===== src/rtl/stim_sig_pkg.sv =====
// Shared types and constants for the stimulus generator / signature checker.
// Also holds the LFSR and MISR step functions.
package stim_sig_pkg;

   localparam int unsigned STIM_W = 8;
   localparam int unsigned SIG_W  = 16;

   typedef enum logic [1:0] {
      IDLE  = 2'd0,
      RUN   = 2'd1,
      FLUSH = 2'd2,
      DONE  = 2'd3
   } state_t;

   localparam logic [STIM_W-1:0] LFSR_TAPS     = 8'hB8;
   localparam logic [SIG_W-1:0]  MISR_POLY     = 16'h1021;
   localparam logic [STIM_W-1:0] ZERO_SEED_SUB = 8'h01;

   // Fibonacci step: feedback is the parity of the tapped bits (7,5,4,3)
   function automatic logic [STIM_W-1:0] lfsr_next(input logic [STIM_W-1:0] q);
      return {q[STIM_W-2:0], ^(q & LFSR_TAPS)};
   endfunction

   function automatic logic [SIG_W-1:0] misr_next(input logic [SIG_W-1:0]  sig,
                                                  input logic [STIM_W-1:0] data);
      logic [SIG_W-1:0] shifted;
      shifted = {sig[SIG_W-2:0], 1'b0};
      if (sig[SIG_W-1]) begin
         shifted = shifted ^ MISR_POLY;
      end
      return shifted ^ {{(SIG_W-STIM_W){1'b0}}, data};
   endfunction

endpackage


===== src/rtl/stim_sig_checker_misr16.sv =====
// 16-bit multiple-input signature register over an 8-bit response.
// init clears the signature and takes priority over en.
module misr16
   import stim_sig_pkg::*;
(
   input  logic              clk,
   input  logic              clear_n,
   input  logic              init,
   input  logic              en,
   input  logic [STIM_W-1:0] data,
   output logic [SIG_W-1:0]  sig
);

   logic [SIG_W-1:0] sig_q;
   logic [SIG_W-1:0] sig_d;

   always_comb begin
      sig_d = sig_q;
      if (init) begin
         sig_d = '0;
      end else if (en) begin
         sig_d = misr_next(sig_q, data);
      end
   end

   always_ff @(posedge clk or negedge clear_n) begin
      if (!clear_n) begin
         sig_q <= '0;
      end else begin
         sig_q <= sig_d;
      end
   end

   assign sig = sig_q;

endmodule


===== config.mk =====
export PLATFORM = ihp-sg13g2
export DESIGN_NAME = misr16
export DESIGN_NICKNAME = d
export VERILOG_FILES = /design/src/rtl/stim_sig_pkg.sv /design/src/rtl/stim_sig_checker_misr16.sv
export SDC_FILE = /design/constraint.sdc
export NUM_CORES = 1
export LEC_CHECK = 0
export ABC_AREA = 1
export BUFFER_PORTS_ARGS = -buffer_cell sg13g2_buf_2
export CORE_AREA = 25 25 88 91
export CTS_BUF_LIST = sg13g2_buf_8
export DETAILED_ROUTE_END_ITERATION = 12
export DIE_AREA = 0 0 113 116
export SLEW_MARGIN = 20
export SYNTH_ARGS = -nofsm -noshare
export SYNTH_HDL_FRONTEND = slang
export SYNTH_SLANG_ARGS = --single-unit

===== constraint.sdc =====
create_clock -name clk -period 0.8 [get_ports clk]
set_input_delay 0.12 -clock clk [delete_from_list [all_inputs] [get_ports clk]]
set_output_delay 0.12 -clock clk [all_outputs]
set_load 0.01 [all_outputs]

# After elaboration in Yosys (flattened, before gate mapping)
# Index checks and enable logic that the tools add are counted.
# W data, S select, Z words.
# word_totals
input_bits,12
register_bits,16
elab_cells,9
output_inout_bits,16
# op_classes
n_bitwise,2
n_reduce_logical,1
n_mux,5
# ops
op,n
$mux W16,4
$xor A16 B8 Y16,1
$mux W13,1
$not A3 Y3,1
$reduce_bool A2 Y1,1

# Longest topological paths before layout
# Gate-level depths: netlist of run 1.
# logic_depth
ltp_word,7
ltp_mapped,6
ltp_nobuf,6

# Least setup slack after synthesis of run 1
# No wires, ideal clock.
# synth_path
path_kind,reg-to-reg
start,reg sig_q[15] (netlist: sig[15])
end,reg sig_q[5] (netlist: sig[5])
path_slack_ns,0.183
period_less_slack_ns,0.617
stages_incl_launch_ff,7
path_buffers,0
required_time_ns,0.683
arrival_time_ns,0.500
path_cell_list,dfrbpq_1 > inv_1 > nand2_1 > nand2_1 > nand2_1 > nand3_1 > nand2_1
# synth_between
elab_chain_len,6
# synth_lines
element,line_no,rtl
from (decl),stim_sig_checker_misr16.sv:14,logic [SIG_W-1:0] sig_q;
from (signal assigned),stim_sig_checker_misr16.sv:30,sig_q <= sig_d;
$mux W13,stim_sig_pkg.sv:28,if (sig[SIG_W-1]) begin
$mux W16,stim_sig_checker_misr16.sv:21,end else if (en) begin
$mux W16,stim_sig_checker_misr16.sv:19,if (init) begin
$xor A16 B8 Y16,stim_sig_pkg.sv:31,"return shifted ^ {{(SIG_W-STIM_W){1'b0}}, data};"
$mux W16,stim_sig_checker_misr16.sv:21,
$mux W16,stim_sig_checker_misr16.sv:19,
# No other way between the ends. The select of a mux whose other input is x is not followed.
# A chain may end at the register's enable or synchronous reset.

# Final worst setup path of run 1
# Ends and elaborated chain as after synthesis.

==> metrics.txt, run 1 <==
max_slew headroom 90.54%; post-route clock period utilization 83.11%; number of global-route vias before repair 662; max-fanout violation count 0; Setup crit end kind flip-flop; Via density 5.084; clock root buffer buf_8; biggest area consumer among synthesized cells dfrbpq_1; DP HPWL 2264 um; area grow syn2layout 27.12%; Critical Path RT 820 ps; register bit count reported by yosys 16; CP max stage delay 230 ps; cell mode on critical path nand2_1; starting density of the core 34.21%; area of the mapped netlist 0.001372 mm2; final worst setup slack 135.1 ps; Post-synth top flop dfrbpq_1; GRT Total Usage 3.350%; Synth cell types 11; DRC Markers 0; initial antenna violation count 0; H-Tree Depth 2; Port Buf Inserts 27; Tmin final 664.9 ps; Synth area leaders dfrbpq_1 (57%), o21ai_1 (9.9%), nand2_1 (9.5%); WL final 2731 um; Synth Area per Inst 16.53 um2; clock skew 1.126 ps; fin nets 133; TritonCTS clock tree done; setup_tns 0 ps; Synth Warn # 1; worst reg-to-reg path cell count 6; number of buffers created by CTS 5; most numerous cell in the Yosys netlist nand2_1; synthesized instance count 83; Worst Setup SP sig[15]; Max Cap Viol 0; CP Cell Sequence inv_1 -> nand2_1 -> nand2_1 -> nand2_1 -> nand3_1 -> nand2_1; Post-CTS Resized 0; fin. max-slew vios 0; CTS sink count 16; crit start category flip-flop; 1st-iter DRT viols 23; critical-path cell with the highest stage delay dfrbpq_1; share of layout cells above drive strength 1 33.61%; FF-to-FF setup slack 140 ps; tap cells 0; Worst-Margin Slew 237.3 ps; die area 0.01311 mm2; critical path class reg -> reg; core box area 0.004010 mm2; first-pass GRT wire length 4485 um; Final Util 43.48%; Hold WS 170.4 ps; post-CTS setup buffers 0; Hold WC Path Type in -> async; clock slew at reported path FFs 20 ps; GPL Wtd Cong 0.5088; wire per inst 22.95 um; clock insertion delay at the later pin of the skew report 140 ps; status completed; die width 113 um; fillers 252; hold buffer count at CTS 0; crit path max fanout 5; WP data arrival 690 ps; largest net degree at the start of global routing 9; Setup Slack @ Placement 54.16 ps; Synth Net Count 95; routed vias 605; row cnt 17; die height 116 um; n_diodes 0; Buf/Inv on CP 1; leakage 0.1505 uW; Largest register FFs 16; Final Setup Violations 0; DR pass1 iterations 4; antenna-violating nets left 0; clk buf depth 2; peak supply drop 9729 uV; I/O pin count 28; reg2reg end sig[5]; Hold Violations, Final 0; crit-path leading delay family simple AND/OR/NAND/NOR gates; RSZ-0062 raised after global routing false; post-synthesis sequential area ratio 57.14%; Max Clk Rate 1504 MHz; GRT overflow 0; total power per unit cell area 1170 mW/mm2; top cell type's share of synthesized area 57.14%; Worst R2R Start sig[15]; commonest cells in the netlist nand2_1 (18), dfrbpq_1 (16), inv_1 (16)
-- kinds of logic (layout without fill, tap and decap cells) --
kind of cell	Yosys count	after routing	synth area share (%)
AND/OR/NAND/NOR	25	25	14.81
buffers and inverters	19	55	9.656
flip-flops	16	16	57.14
AO/OA/AOI/OAI	15	15	9.921
XOR/XNOR	8	8	8.466
-- worst register-to-register path: stages (launching register included) --
cell and delay [ps]:
dfrbpq_1 230, inv_1 70, nand2_1 50, nand2_1 60, nand2_1 40, nand3_1 60, nand2_1 40
-- how the worst max path moves through the flow --
| stage | endpoint | depth (start not counted) | slack, ps |
|---|---|---|---|
| 2_1_floorplan | sig[5] | 6 | 180 |
| 3_3_place_gp | sig[1] | 6 | 90 |
| 3_5_place_dp | sig[2] | 6 | 50 |
| 4_1_cts | sig[5] | 6 | 120 |
| 5_1_grt | sig[5] | 6 | 30 |
| 6_report | sig[5] | 6 | 140 |
-- cells in the final DEF, fill, tap and decap left out --
master,n
buf_2,29
nand2_1,18
dfrbpq_1,16
o21ai_1,15
inv_1,16
xor2_1,8
nand3_1,2
nand2_2,3
buf_8,5
nor2_2,2
inv_2,1
buf_1,4
-- per-layer routing --
metal / routed length [um] / global-route usage [%] / vias up / part of all wire, %
Metal1: - / - / 339 / -
Metal3: 1335 / 6.075 / 8 / 49
Metal5: 0 / 0 / - / 0
Metal2: 1370 / 7.419 / 258 / 50
Metal4: 25 / 0 / 0 / 0.92
-- through the flow --
step / instances / cell area [um2] / total power, uW
floorplan: 83 / 1372 / 1285
global placement: 114 / 1626 / 1374
detailed placement: 114 / 1626 / 1379
CTS: 119 / 1744 / 2058
global route: 119 / 1744 / 2130
finish: 119 / 1744 / 2040
-- area by class of cell --
class | instances | area (um2) | share of cell area (%)
sequential | 16 | 783.8 | 44.95
inverter | 17 | 94.35 | 5.411
multi-input combinational | 48 | 455.4 | 26.12
clock buffer | 5 | 117.9 | 6.764
timing repair buffer | 33 | 292.1 | 16.75
-- where the power goes --
group          total (uW)  switching (uW)  internal, uW
Clock                 674             215           458
Sequential           1180            28.2          1160
Combinational         182            96.4          85.4
Power figures use the tool's default switching activity.
==> inputs of run 2 (changes only) <==
--- a/config.mk
+++ b/config.mk
@@ -5,12 +5,13 @@
 export SDC_FILE = /design/constraint.sdc
 export NUM_CORES = 1
 export LEC_CHECK = 0
-export ABC_AREA = 1
+export ABC_AREA = 0
 export BUFFER_PORTS_ARGS = -buffer_cell sg13g2_buf_2
 export CORE_AREA = 25 25 88 91
 export CTS_BUF_LIST = sg13g2_buf_8
 export DETAILED_ROUTE_END_ITERATION = 12
 export DIE_AREA = 0 0 113 116
+export PLACE_DENSITY = 0.66
 export SLEW_MARGIN = 20
 export SYNTH_ARGS = -nofsm -noshare
 export SYNTH_HDL_FRONTEND = slang
==> run 2 against run 1 <==
  * Register-to-register slack better by 20 ps
  * Cell count is 2.5% lower
  * Synthesized cell count is 2.4% lower
  * Routed wire length is 5.7% higher
  * Critical path depth is 3 lower
  * Sequential share of layout area is 3.3 points lower
  * Largest power group unchanged
  * Core utilization is 3.4 points higher
==> metrics.txt, run 2 <==
routed vias 615; most frequent cells in the layout buf_2 (32), dfrbpq_1 (16), nand2_1 (12); Synth Net Count 93; wire per inst 24.88 um; Synth Warn # 1; GRT Total Usage 3.335%; Synth area leaders dfrbpq_1 (49%), nor3_2 (8.1%), xor2_1 (7.2%); fin. max-slew vios 0; initial antenna violation count 0; TritonCTS clock tree done; number of buffers created by CTS 5; Post-CTS Resized 0; commonest cells in the netlist dfrbpq_1 (16), nand2_1 (12); total power per unit cell area 1065 mW/mm2; H-Tree Depth 2; wire length on Metal3 1317 um; worst reg-to-reg path cell count 3; Setup Slack @ Placement 99.00 ps; area of the mapped netlist 0.001604 mm2; Final Setup Violations 0; final worst setup slack 151.4 ps; first-pass GRT wire length 4521 um; most numerous cell in the Yosys netlist dfrbpq_1; DR pass1 iterations 3; share of layout cells above drive strength 1 50.86%; Synth Area per Inst 19.80 um2; n_diodes 0; tap cells 0; reg2reg end sig[5]; crit start category flip-flop; Worst Setup SP sig[4]; largest net degree at the start of global routing 9; biggest area consumer among synthesized cells dfrbpq_1; Hold Violations, Final 0; Largest register FFs 16; clk buf depth 2; RSZ-0062 raised after global routing false; Port Buf Inserts 27; clock insertion delay at the later pin of the skew report 140 ps; Worst R2R Start sig[4]; Worst-Margin Slew 143.9 ps; top cell type's share of synthesized area 48.87%; core box area 0.004010 mm2; status completed; Max Cap Viol 0; GRT overflow 0; Max Clk Rate 1542 MHz; 1st-iter DRT viols 37; area grow syn2layout 17.31%; Critical Path RT 820 ps; setup_tns 0 ps; I/O pin count 28; peak supply drop 14320 uV; register bit count reported by yosys 16; WL Metal4 5 um; Hold WC Path Type in -> reg; synthesized instance count 81; GPL Wtd Cong 0.4944; number of global-route vias before repair 673; Finished Cell Area 0.001882 mm2; Tmin final 648.6 ps; post-CTS setup buffers 0; post-synthesis sequential area ratio 48.87%; Synth cell types 19; hold buffer count at CTS 0; CTS sink count 16; max_slew headroom 94.26%; DP HPWL 2360 um; wire length on Metal2 1563 um; die width 113 um; Via density 5.302; Setup crit end kind flip-flop; post-route clock period utilization 81.08%; clock root buffer buf_8; row cnt 17; DRC Markers 0; fin nets 130; placed inst area 0.001764 mm2; die area 0.01311 mm2; WP data arrival 660 ps; WL final 2886 um; max-fanout violation count 0; leakage 0.1442 uW; die height 116 um; FF-to-FF setup slack 150 ps; antenna-violating nets left 0; starting density of the core 40.00%; clock skew 1.826 ps; clock slew at reported path FFs 20 ps; commonest non-fill, non-tap cell in the layout buf_2; CP Capture Point sig[5]; critical path class reg -> reg; crit path max fanout 3; Post-synth top flop dfrbpq_1
[run 2: cell count changes after synthesis, moves of 5 or more]
cell,previous run,this run
inv_1,16,1
o21ai_1,15,0
nor2_1,0,8
nor2_2,2,8
nand2_1,18,12
a21oi_1,0,5
nor3_2,0,8
[run 2: metal layers]
| layer | global-route usage, % | share of wire, % | vias up |
|---|---|---|---|
| Metal2 | 7.806 | 54 | 262 |
| Metal4 | 0 | 0.17 | 0 |
| Metal5 | 0 | 0 | - |
| Metal1 | - | - | 349 |
| Metal3 | 5.711 | 46 | 4 |
[run 2: critical path: stages, from the launching register on]
cell and delay (ps):
dfrbpq_1 200, xnor2_1 140, nand4_1 140, nand3b_1 60
[run 2: kinds of logic (layout without fill, tap and decap cells)]
family                    count (synthesis)  count (layout)  synth area share [%]
DFF                                      16              16                 48.87
buffers and inverters                     7              42                 10.97
AOI/OAI and AO/OA                         7               7                 4.638
and+or+nand+nor                          42              42                 27.38
xor gates and xnor gates                  9               9                 8.145
[run 2: worst min path at each step]
stage / slack, ps / end / from / cells after the start
finish: 170 / sig[3] / init / 2
global route: 180 / sig[3] / init / 2
CTS: 160 / sig[3] / init / 2
detailed placement: 300 / sig[10] / sig[9] / 2
global placement: 290 / sig[11] / sig[10] / 2
floorplan: 220 / sig[0] / clear_n / 0
[run 2: where the power goes]
group	internal, uW	switching (uW)
clock	458	211
sequential	1130	20.8
combinational	84.8	98.8
total	1670	330
[run 2: layout make-up]
class                   instances  area, um2
clock buffers                   5      117.9
repair buffers                 35      312.1
inverters                       2      23.59
multi-input cells              58      644.1
flip-flops and latches         16      783.8
fillers                       241       2128
[run 2: per-stage QoR]
step	total power [uW]	hold slack [ps]	cells	utilization (%)
5_1_grt	2078	176.8	116	46.92
2_1_floorplan	1290	217.0	81	-
4_1_cts	2027	161.4	116	46.92
6_report	2004	168.3	116	46.92
3_5_place_dp	1348	298.4	111	43.98
3_3_place_gp	1344	292.6	111	43.98
